## src/rtl/mmc1.sv

```systemverilog
// MMC1 (SxROM) mapper: serial register file, PRG/CHR banking and mirroring.
// Define MMC1_RMW_FILTER_EN to ignore a serial write landing one CPU cycle after another.
module mmc1 #(
   parameter int PRG_AW = 21,
   parameter int CHR_AW = 21
) (
   input  logic              clk,
   input  logic              reset_n,
   input  logic              cputick,
   input  logic [15:0]       memaddr,
   input  logic [7:0]        memwdata,
   input  logic              memwr,
   input  logic              prgreq,
   output logic              prgack,
   output logic [7:0]        prgrdata,
   input  logic [13:0]       vmemaddr,
   input  logic [7:0]        vmemwdata,
   input  logic              vmemwr,
   input  logic              chrreq,
   output logic              chrack,
   output logic [7:0]        chrrdata,
   output logic [PRG_AW-1:0] promaddr,
   output logic              promreq,
   input  logic              promack,
   input  logic [7:0]        promdata,
   output logic [CHR_AW-1:0] cromaddr,
   output logic              cromreq,
   input  logic              cromack,
   input  logic [7:0]        cromdata,
   output logic [12:0]       chrramaddr,
   output logic [7:0]        chrramwdata,
   output logic              chrramwr,
   output logic              chrramreq,
   input  logic              chrramack,
   input  logic [7:0]        chrramrdata,
   output logic [12:0]       wramaddr,
   output logic [7:0]        wramwdata,
   output logic              wramwr,
   output logic              wramreq,
   input  logic              wramack,
   input  logic [7:0]        wramrdata,
   input  logic [127:0]      header,
   output logic [2:0]        mirr
);

   localparam logic [1:0] C_IDLE = 2'd0, C_ROM = 2'd1, C_WRAM = 2'd2, C_ACK = 2'd3;
   localparam logic [1:0] V_IDLE = 2'd0, V_CROM = 2'd1, V_CRAM = 2'd2, V_ACK = 2'd3;

`ifdef MMC1_RMW_FILTER_EN
   localparam logic RMW_FILTER = 1'b1;
`else
   localparam logic RMW_FILTER = 1'b0;
`endif

   logic [4:0]  control, chr0, chr1, prg, shift, shift_next;
   logic [1:0]  cpu_state, chr_state;
   logic        seen_wr, last_wr, reg_wr, wr_ignored;
   logic [7:0]  byte4, byte5, prg_bank;
   logic [31:0] prg_full, prg_mask, prg_addr, chr_full, chr_mask, chr_addr;
   logic        unused_bits;

   assign byte4      = header[39:32];
   assign byte5      = header[47:40];
   assign reg_wr     = (cpu_state == C_IDLE) && prgreq && memwr && memaddr[15];
   assign wr_ignored = RMW_FILTER && last_wr;
   assign shift_next = {memwdata[0], shift[4:1]};

   // NOTE: every always_comb output gets a default first so no latch is inferred.
   always_comb begin
      prg_bank = 8'h00;
      case (control[3:2])
         2'b10:   prg_bank = memaddr[14] ? {4'b0, prg[3:0]} : 8'h00;
         2'b11:   prg_bank = memaddr[14] ? byte4 - 8'd1 : {4'b0, prg[3:0]};
         default: prg_bank = {4'b0, prg[3:1], memaddr[14]};
      endcase
   end

   assign prg_full = {10'b0, prg_bank, memaddr[13:0]};
   assign prg_mask = {10'b0, byte4, 14'b0} - 32'd1;
   assign prg_addr = prg_full & prg_mask;

   always_comb begin
      chr_full = {15'b0, chr0[4:1], vmemaddr[12:0]};
      if (control[4])
         chr_full = {15'b0, (vmemaddr[12] ? chr1 : chr0), vmemaddr[11:0]};
   end

   assign chr_mask = {11'b0, byte5, 13'b0} - 32'd1;
   assign chr_addr = chr_full & chr_mask;

   always_comb begin
      mirr = 3'd2;
      case (control[1:0])
         2'd0: mirr = 3'd2;
         2'd1: mirr = 3'd3;
         2'd2: mirr = 3'd1;
         2'd3: mirr = 3'd0;
      endcase
   end

   assign unused_bits = ^{header[127:48], header[31:0], vmemaddr[13],
                          prg_addr[31:PRG_AW], chr_addr[31:CHR_AW]};

   // Tracks whether the previous CPU cycle carried a register write.
   always_ff @(posedge clk or negedge reset_n) begin
      if (!reset_n) begin
         seen_wr <= 1'b0;
         last_wr <= 1'b0;
      end else if (cputick) begin
         last_wr <= seen_wr | reg_wr;
         seen_wr <= 1'b0;
      end else if (reg_wr) begin
         seen_wr <= 1'b1;
      end
   end

   // NOTE: sequential state uses non-blocking assignments only.
   always_ff @(posedge clk or negedge reset_n) begin
      if (!reset_n) begin
         cpu_state <= C_IDLE;
         control   <= 5'h0C;
         chr0      <= 5'h00;
         chr1      <= 5'h00;
         prg       <= 5'h00;
         shift     <= 5'b10000;
         prgack    <= 1'b0;
         prgrdata  <= 8'h00;
         promaddr  <= '0;
         promreq   <= 1'b0;
         wramaddr  <= 13'h0;
         wramwdata <= 8'h00;
         wramwr    <= 1'b0;
         wramreq   <= 1'b0;
      end else begin
         case (cpu_state)
            C_IDLE: if (prgreq) begin
               if (memwr && memaddr[15]) begin
                  if (!wr_ignored) begin
                     if (memwdata[7]) begin
                        shift   <= 5'b10000;
                        control <= control | 5'h0C;
                     end else if (shift[0]) begin
                        case (memaddr[14:13])
                           2'd0: control <= shift_next;
                           2'd1: chr0    <= shift_next;
                           2'd2: chr1    <= shift_next;
                           2'd3: prg     <= shift_next;
                        endcase
                        shift <= 5'b10000;
                     end else begin
                        shift <= shift_next;
                     end
                  end
                  prgack    <= 1'b1;
                  cpu_state <= C_ACK;
               end else if (memaddr[15]) begin
                  promaddr  <= prg_addr[PRG_AW-1:0];
                  promreq   <= 1'b1;
                  cpu_state <= C_ROM;
               end else if (memaddr[14:13] == 2'b11 && !prg[4]) begin
                  wramaddr  <= memaddr[12:0];
                  wramwdata <= memwdata;
                  wramwr    <= memwr;
                  wramreq   <= 1'b1;
                  cpu_state <= C_WRAM;
               end else begin
                  // Open bus and disabled work RAM answer immediately.
                  prgrdata  <= 8'hFF;
                  prgack    <= 1'b1;
                  cpu_state <= C_ACK;
               end
            end
            C_ROM: if (promack) begin
               promreq   <= 1'b0;
               prgrdata  <= promdata;
               prgack    <= 1'b1;
               cpu_state <= C_ACK;
            end
            C_WRAM: if (wramack) begin
               wramreq   <= 1'b0;
               wramwr    <= 1'b0;
               prgrdata  <= wramrdata;
               prgack    <= 1'b1;
               cpu_state <= C_ACK;
            end
            default: begin
               prgack    <= 1'b0;
               cpu_state <= C_IDLE;
            end
         endcase
      end
   end

   always_ff @(posedge clk or negedge reset_n) begin
      if (!reset_n) begin
         chr_state   <= V_IDLE;
         chrack      <= 1'b0;
         chrrdata    <= 8'h00;
         cromaddr    <= '0;
         cromreq     <= 1'b0;
         chrramaddr  <= 13'h0;
         chrramwdata <= 8'h00;
         chrramwr    <= 1'b0;
         chrramreq   <= 1'b0;
      end else begin
         case (chr_state)
            V_IDLE: if (chrreq) begin
               if (byte5 != 8'h00) begin
                  if (vmemwr) begin
                     chrack    <= 1'b1;
                     chr_state <= V_ACK;
                  end else begin
                     cromaddr  <= chr_addr[CHR_AW-1:0];
                     cromreq   <= 1'b1;
                     chr_state <= V_CROM;
                  end
               end else begin
                  chrramaddr  <= chr_full[12:0];
                  chrramwdata <= vmemwdata;
                  chrramwr    <= vmemwr;
                  chrramreq   <= 1'b1;
                  chr_state   <= V_CRAM;
               end
            end
            V_CROM: if (cromack) begin
               cromreq   <= 1'b0;
               chrrdata  <= cromdata;
               chrack    <= 1'b1;
               chr_state <= V_ACK;
            end
            V_CRAM: if (chrramack) begin
               chrramreq <= 1'b0;
               chrramwr  <= 1'b0;
               chrrdata  <= chrramrdata;
               chrack    <= 1'b1;
               chr_state <= V_ACK;
            end
            default: begin
               chrack    <= 1'b0;
               chr_state <= V_IDLE;
            end
         endcase
      end
   end

endmodule

```

## config.mk

```make
export PLATFORM = ihp-sg13g2
export DESIGN_NAME = mmc1
export DESIGN_NICKNAME = d
export VERILOG_FILES = /design/src/rtl/mmc1.sv
export SDC_FILE = /design/constraint.sdc
export NUM_CORES = 1
export LEC_CHECK = 0
export BUFFER_PORTS_ARGS = -buffer_cell sg13g2_buf_2
export CORE_MARGIN = 24
export CORE_UTILIZATION = 50
export DETAILED_ROUTE_END_ITERATION = 7
export PLACE_DENSITY = 0.89
export SETUP_SLACK_MARGIN = 0.15
export SLEW_MARGIN = 20
export SYNTH_ARGS = -nofsm -noshare
export SYNTH_HDL_FRONTEND = slang
export SYNTH_SLANG_ARGS = --single-unit
export TNS_END_PERCENT = 30
```

## constraint.sdc

```tcl
create_clock -name clk -period 1.8 [get_ports clk]
set_clock_uncertainty 0.05 [all_clocks]
set_input_delay 0.18 -clock clk [delete_from_list [all_inputs] [get_ports clk]]
set_output_delay 0.18 -clock clk [all_outputs]
set_load 0.01 [all_outputs]
```

---- Yosys cells after proc, flatten, opt, wreduce, memory -nomap -nowiden ----
Index checks and enable logic that the tools add are counted.
storage, ports and cells
  register bits ........................... 137
  bits of input ports ..................... 217
  output and inout bits ................... 111
cells by class
  add/sub/neg operators ................... 3
  equality and inequality tests ........... 29
  mux-type cells .......................... 75
  bitwise operators ....................... 7
  reductions and logical operators ........ 36
operator list
  cell                   count
  $mux 8                 8
  $and 21x21->21         2
  $sub 21x1->21 const B  2
  $mux 1                 34
  $reduce_and 5->1       6
  $reduce_and 6->1       5
  $ne 2x2->1 const B     14
  $pmux 8 s3             1
  $mux 2                 10
  $mux 17                1
  $eq 2x2->1 const B     8
  $mux 4                 4
  $pmux 8 s2             1
  $mux 5                 3
  $reduce_and 3->1       5
  $pmux 7 s2             1
  $reduce_bool 2->1      7
  $pmux 1 s2             6
  $pmux 2 s3             2
  $pmux 3 s4             1
  $reduce_and 4->1       3
  $eq 2x1->1 const B     4
  $logic_not 2->1        4
  $reduce_bool 8->1      1
  11 further kinds       17

---- Depth between registers and ports, before layout ----
Gate-level depths: netlist of run 1.
  depth in word-level cells ............... 7
  gate-level depth with buffers ........... 8
  gate-level depth less buffers ........... 4

---- Least setup slack after synthesis of run 1 ----
No wires, ideal clock.
  kind .................................... reg-to-reg
  start point ............................. register cpu_state[1]
  end point ............................... register promaddr[14]
  arrival time ............................ 0.999 ns
  required time ........................... 1.628 ns
  setup slack ............................. 0.629 ns
  cell stages (with the launch flop) ...... 7
  clock period less this slack ............ 1.171 ns
  path through ............................ dfrbpq_1 -> buf_16 -> nand2b_2 -> buf_8 -> nor3_2 -> buf_2 -> mux2_1
on the way
  word-level cells in the longest chain between the ends .. 2
RTL lines
  what                        RTL line  source
  start, declared             56        logic [1:0] cpu_state, chr_state;
  start signal, assigned      120       cpu_state <= C_IDLE;
  start signal, assigned      155       cpu_state <= C_ACK;
  start signal, assigned      159       cpu_state <= C_ROM;
  $logic_not 2->1             135       case (cpu_state)
  $reduce_and 4->1 (no line)  n/a
  end signal, assigned        157       promaddr <= prg_addr[PRG_AW-1:0];
  end, declared               22        output logic [PRG_AW-1:0] promaddr,
No other way between the ends.
A chain may end at the register's enable or synchronous reset.

---- Worst setup path after layout of run 1 ----
  start point ............................. input memwr
  end point ............................... register promaddr[8]
on the way
  word-level cells in the longest chain between the ends .. 3
RTL lines
  what                        RTL line  source
  start, declared             12        input logic memwr,
  $logic_and 1x1->1           137       if (memwr && memaddr[15]) begin
  $not 1->1 (no line)         n/a
  $reduce_and 4->1 (no line)  n/a
No other way between the ends.

==> reports/qor.yml, run 1 <==
post-route-period-util: 0.766
crit_type: "primary input to flop"
timing.final.ws_setup_ns: 0.421
wl_per_cell_um: 32.1
p_sw_frac: 0.209
dr.first_iter.drc_count: 247
syn_area_per_cell_um2: 23.1
crit_chain: "dlygate4sd3_1 > buf_2 > nand2b_1 > nor3_2 > buf_2 > mux2_1"
intPower_w: 0.00909
synthDistinctLibCells: 33
hold_path.class: "primary input to flop"
wirelength_um: 25200
cp.arrival_ns: 1.56
final_util: 0.700
grt_antenna_before_repair: 0
pwr-share-comb: 0.192
cp.buffers_inverters: 3
yosys_warnings: 1
status: "complete, but fails checks"
dp_hpwl_um: 19100
period_needed_ns: 1.38
setup_viol: 0
layout_commonest_cell: "buf_2"
drc: 0
hold_viol: 0
final_cell_mix: "214 x buf_2, 133 x dfrbpq_1, 114 x mux2_1, 43 x dlygate4sd3_1, 35 x buf_1"
clockPowerShare: 0.320
clkLatencyLatePin_ns: 0.36
r2r_slack_ns: 0.43
die-area_um2: 38200
cp_slowest_cell: "dlygate4sd3_1"
cap_violations: 0
clk_pin_slew_ns: 0.03
synth_top_area_cell: "dfrbpq_1"
post-place-cells: 688
yosysSeqAreaShare: 0.600
start_util: 0.513
cp_max_fo: 8
ys_ff_latch: 133
crit_path_start_kind: "primary input"
drive_above_1_share: 0.348
firstDrtPassIters: 5
hold_ws_ns: 0.0163
synth_area_um2: 10900
via_per_inst: 5.86
n_antenna_cell: 0
num_io_pins: 328
cts_setup_buffers: 0
yosys-top-cells-area: "dfrbpq_1 60%, mux2_1 19%, o21ai_1 2.4%"
fmax_mhz: 725
worst_slew_pin_slew_ns: 0.403
cts_tree: "done"
io_buffers: 207
globalplace.congestion: 0.605
grt_overflow: 0
grt_use_total: 0.0857
cpLargestDelayFamily: "buffers and inverters"
h-tree-depth: 5
syn2layout_area_growth_pct: 36.3
die_x_um: 195
cp_common_cell: "buf_2"
switching_power_w: 0.00241
cts-root-buf: "buf_8"
die_height_um: 195
grt_pass1_vias: 5035
rows: 38
cts_sinks: 133
synth_top_area_share: 0.600
numCtsBuffers: 49
ant_nets: 0
peakVddDrop_mv: 6.07
cp-end-kind: "flop"
p_leak_nw: 545
relSlewSlack: 0.839
pre_cts_ws_ns: 0.298
postSynthCellCount: 471
critical_path.max_stage_delay_ns: 0.36
violations: "fanout limit"
fin_nets: 999
grt_max_degree: 17
grt_pass1_wl_um: 37700
rsz0062_at_grt: "false"
nWellTaps: 0
drv_fanout: 1
power_frac_seq: 0.487
maxSlewViolCount: 0
layout.cells.non_filler: 785
p_per_area_nw_per_um2: 776
fin_tns_setup_ns: 0
core_um2: 21200
required_ns: 1.98
vias: 4597
cts_max_path_buffers: 3
layout make-up:
class | instances | area [um2]
flip-flops and latches | 133 | 6520
clock buffers | 49 | 1500
multi-input cells | 275 | 3690
clock inverters | 5 | 27.2
inverters | 26 | 142
tie cells | 5 | 36.3
fillers | 853 | 6350
repair buffers | 292 | 2900
tightest hold or removal path, cell delays in order:
cell,delay (ns)
buf_2,0.07
xnor2_1,0.09
o21ai_1,0.05
synthesized netlist by cell type, drive strengths merged:
| library cell | number |
|---|---|
| nand2 | 25 |
| xnor2 | 3 |
| nand3 | 8 |
| nor2b | 7 |
| mux2 | 119 |
| a22oi | 11 |
| xor2 | 4 |
| or2 | 2 |
| nor2 | 9 |
| dfrbpq | 133 |
| nor3 | 6 |
| o21ai | 29 |
| nand4 | 2 |
| nor4 | 8 |
| or3 | 1 |
| nand3b | 4 |
| a21oi | 16 |
| nand2b | 11 |
| tielo | 1 |
| buf | 36 |
| inv | 26 |
| a21o | 4 |
| and2 | 2 |
| a221oi | 4 |
power groups by stage:
stage | sequential [W] | combinational (W) | clock [W]
4_1_cts | 0.00560 | 0.00223 | 0.00372
5_1_grt | 0.00567 | 0.00238 | 0.00386
6_report | 0.00560 | 0.00221 | 0.00369
2_1_floorplan | 0.00570 | 0.00111 | 0
3_5_place_dp | 0.00562 | 0.00216 | 0
3_3_place_gp | 0.00558 | 0.00208 | 0
metrics by stage:
| stage | total power (W) | area, um2 |
|---|---|---|
| 2_1_floorplan | 0.00681 | 10900 |
| 3_3_place_gp | 0.00766 | 12600 |
| 3_5_place_dp | 0.00777 | 12600 |
| 4_1_cts | 0.0115 | 14800 |
| 5_1_grt | 0.0119 | 14800 |
| 6_report | 0.0115 | 14800 |
state kept, by name (all words and copies together), names as in the netlist, 2 cells and up:
signal and count:
promaddr 21, cromaddr 17, chrramaddr 13, wramaddr 13
chrramwdata 8, chrrdata 8, prgrdata 8, wramwdata 8
chr0 5, chr1 5, control 5, prg 5
shift 5, chr_state 2, cpu_state 2
path summary, 6_finish.rpt:
check | startpoint | depth (start not counted) | endpoint
max | memwr | 6 | promaddr[8]
min | header[37] | 3 | promaddr[19]
max reg2reg | cpu_state[1] | 6 | promaddr[18]
min reg2reg | promaddr[19] | 2 | promaddr[19]
max in group asynchronous | reset_n | 4 | wramaddr[7]
min in group asynchronous | reset_n | 2 | chrack
cell families after synthesis:
logic type / synth area share
muxes: 0.200
other: 0.000668
DFF: 0.600
and+or+nand+nor: 0.0721
AOI/OAI and AO/OA: 0.0586
buffers and inverters: 0.0601
xor gates and xnor gates: 0.00935
metal layers:
metal / routed length [um] / up-vias / global-route usage
Metal1: - / 2357 / -
Metal2: 13000 / 2139 / 0.207
Metal3: 11600 / 101 / 0.142
Metal4: 536 / 0 / 0.000919
Metal5: 0 / - / 0
repair_timing:
action                                 CTS  global route
hold buffers                            43             0
gates resized for setup                  0             0
endpoints found under the hold margin   69             0
(Power assumes the default switching activity.)
==> run 2, diff against run 1 <==
CORE_UTILIZATION = 43   (was 50)
PLACE_DENSITY = 0.81   (was 0.89)
clock period = 1.2 ns   (was 1.8 ns; I/O delays follow)
==> run 2 against run 1 <==
- the run still ends with fanout limit unresolved
- critical path type is now flop to flop
- worst hold slack better by 0.012 ns
- largest cell class unchanged
- power is 54% higher
- sequential share of layout area is 3.9 points lower
- routed wire length is 16% higher
==> reports/qor.yml, run 2 (synthesized netlist as in run 1, its figures left out) <==
timing.final.ws_setup_ns: 0.00847
firstDrtPassIters: 4
die_x_um: 207
cts_max_path_buffers: 3
intPower_w: 0.0139
syn2layout_area_growth_pct: 49.7
p_per_area_nw_per_um2: 1090
core_um2: 24600
relSlewSlack: 0.879
die_height_um: 207
multi_input_area_um2: 3780
p_leak_nw: 698
dr.first_iter.drc_count: 365
largest_reg_flops: 21
power_frac_seq: 0.477
num_io_pins: 328
post-route-period-util: 0.993
cts_sinks: 133
fillerInstances: 1049
via_per_inst: 5.94
largest-register: "promaddr"
hold_path.class: "primary input to flop"
reg2reg_from: "cpu_state[1]"
pwr-share-comb: 0.209
maxSlewViolCount: 0
wirelength_um: 29100
clk_pin_slew_ns: 0.03
switching_power_w: 0.00379
grt_use_total: 0.0878
required_ns: 1.39
fmax_mhz: 839
p_sw_frac: 0.214
pre_cts_ws_ns: -0.0846
grt_antenna_before_repair: 1
final_cell_mix: "219 x buf_2, 129 x dfrbpq_1, 114 x mux2_1, 85 x dlygate4sd3_1, 47 x buf_8"
hp-start: "prgreq"
status: "complete, but fails checks"
grt_max_degree: 17
worst_slew_pin_slew_ns: 0.303
io_buffers: 207
period_needed_ns: 1.19
cp_max_fo: 8
crit_type: "flop to flop"
hold_viol: 0
top_regs: "promaddr: 21 flops, cromaddr: 17 flops"
dp_hpwl_um: 19600
h-tree-depth: 5
die-area_um2: 42800
rsz0062_at_grt: "true"
setup_viol: 0
numCtsBuffers: 49
crit_path_start_kind: "flop"
crit_start: "cpu_state[1]"
seqCellArea_um2: 6520
clockPowerShare: 0.314
globalplace.congestion: 0.592
grt_overflow: 0
ant_nets: 0
cap_violations: 0
fin_nets: 1080
clkLatencyLatePin_ns: 0.36
cts-root-buf: "buf_8"
nWellTaps: 0
cp.arrival_ns: 1.38
final_util: 0.661
grt_pass1_vias: 5425
drv_fanout: 1
cts_tree: "done"
cp-end-kind: "flop"
peakVddDrop_mv: 11.3
grt_pass1_wl_um: 41900
start_util: 0.441
drc: 0
drive_above_1_share: 0.370
violations: "fanout limit"
layout_commonest_cell: "buf_2"
wl_per_cell_um: 33.6
vias: 5149
rows: 41
-- run 2: cell types whose count changed in the layout (fill, tap and decap cells not counted), moves of 3 or more --
cell           before  now
nand2_1            25   22
buf_1              35   43
buf_2             214  219
dfrbpq_1          133  129
buf_4               0   10
dfrbpq_2            0    4
nor4_1              6    1
dlygate4sd3_1      43   85
nor4_2              2    7
nand2_2             0    3
buf_8              33   47
-- run 2: layout make-up --
cell class                      instances  area share
Antenna cell                            1    0.000335
Clock buffer                           49      0.0925
Clock inverter                          5     0.00167
Inverter                               26     0.00870
Multi-Input combinational cell        275       0.232
Sequential cell                       133       0.401
Tie cell                                5     0.00223
Timing Repair Buffer                  373       0.261
-- run 2: final timing paths --
kind	end	slack, ns	cells after the start
setup / recovery	wramaddr[9]	0.008	7
hold / removal	cpu_state[1]	0.03	4
setup reg to reg	wramaddr[9]	0.008	7
hold reg to reg	promaddr[19]	0.23	2
max in group asynchronous	wramaddr[1]	0.37	4
min in group asynchronous	shift[2]	0.33	2
-- run 2: what timing repair did --
| item | 4_1_cts | 5_1_grt |
|---|---|---|
| hold endpoints to repair | 104 | 0 |
| hold buffers | 85 | 0 |
| gates resized for setup | 7 | 36 |
| setup endpoints to repair | 116 | 107 |
| pin swaps | 7 | 11 |
| setup buffers | 11 | 8 |
-- run 2: stage by stage --
stage               std cells  power (W)  TNS, ns  hold slack [ns]  cell area, um2
floorplan                 475     0.0102        0            0.139           10900
global placement          708     0.0116   -0.931            0.220           12900
detailed placement        708     0.0117    -2.65            0.226           12900
CTS                       858     0.0176        0          0.00117           15900
global route              867     0.0183   -0.181          0.00750           16300
finish                    867     0.0177        0           0.0282           16300
-- run 2: per-layer routing --
layer,vias to the layer above,global-route usage,wire length [um]
Metal3,149,0.138,12800
Metal4,6,0.00176,887
Metal2,2454,0.221,15400
Metal1,2540,-,-
Metal5,-,0,33
-- run 2: worst max-delay path, stage by stage, from the launching register on --
cell and delay [ns]:
dfrbpq_2 0.19, nand2b_2 0.14, buf_8 0.10, nor4_2 0.11, buf_2 0.13, buf_8 0.09, buf_16 0.08, mux2_1 0.17
-- run 2: power by group through the flow --
stage               Combinational, W  Sequential [W]  Clock, W
floorplan                    0.00167         0.00855         0
global placement             0.00318         0.00840         0
detailed placement           0.00328         0.00846         0
CTS                          0.00353         0.00843   0.00561
global route                 0.00395         0.00855   0.00584
finish                       0.00370         0.00845   0.00556
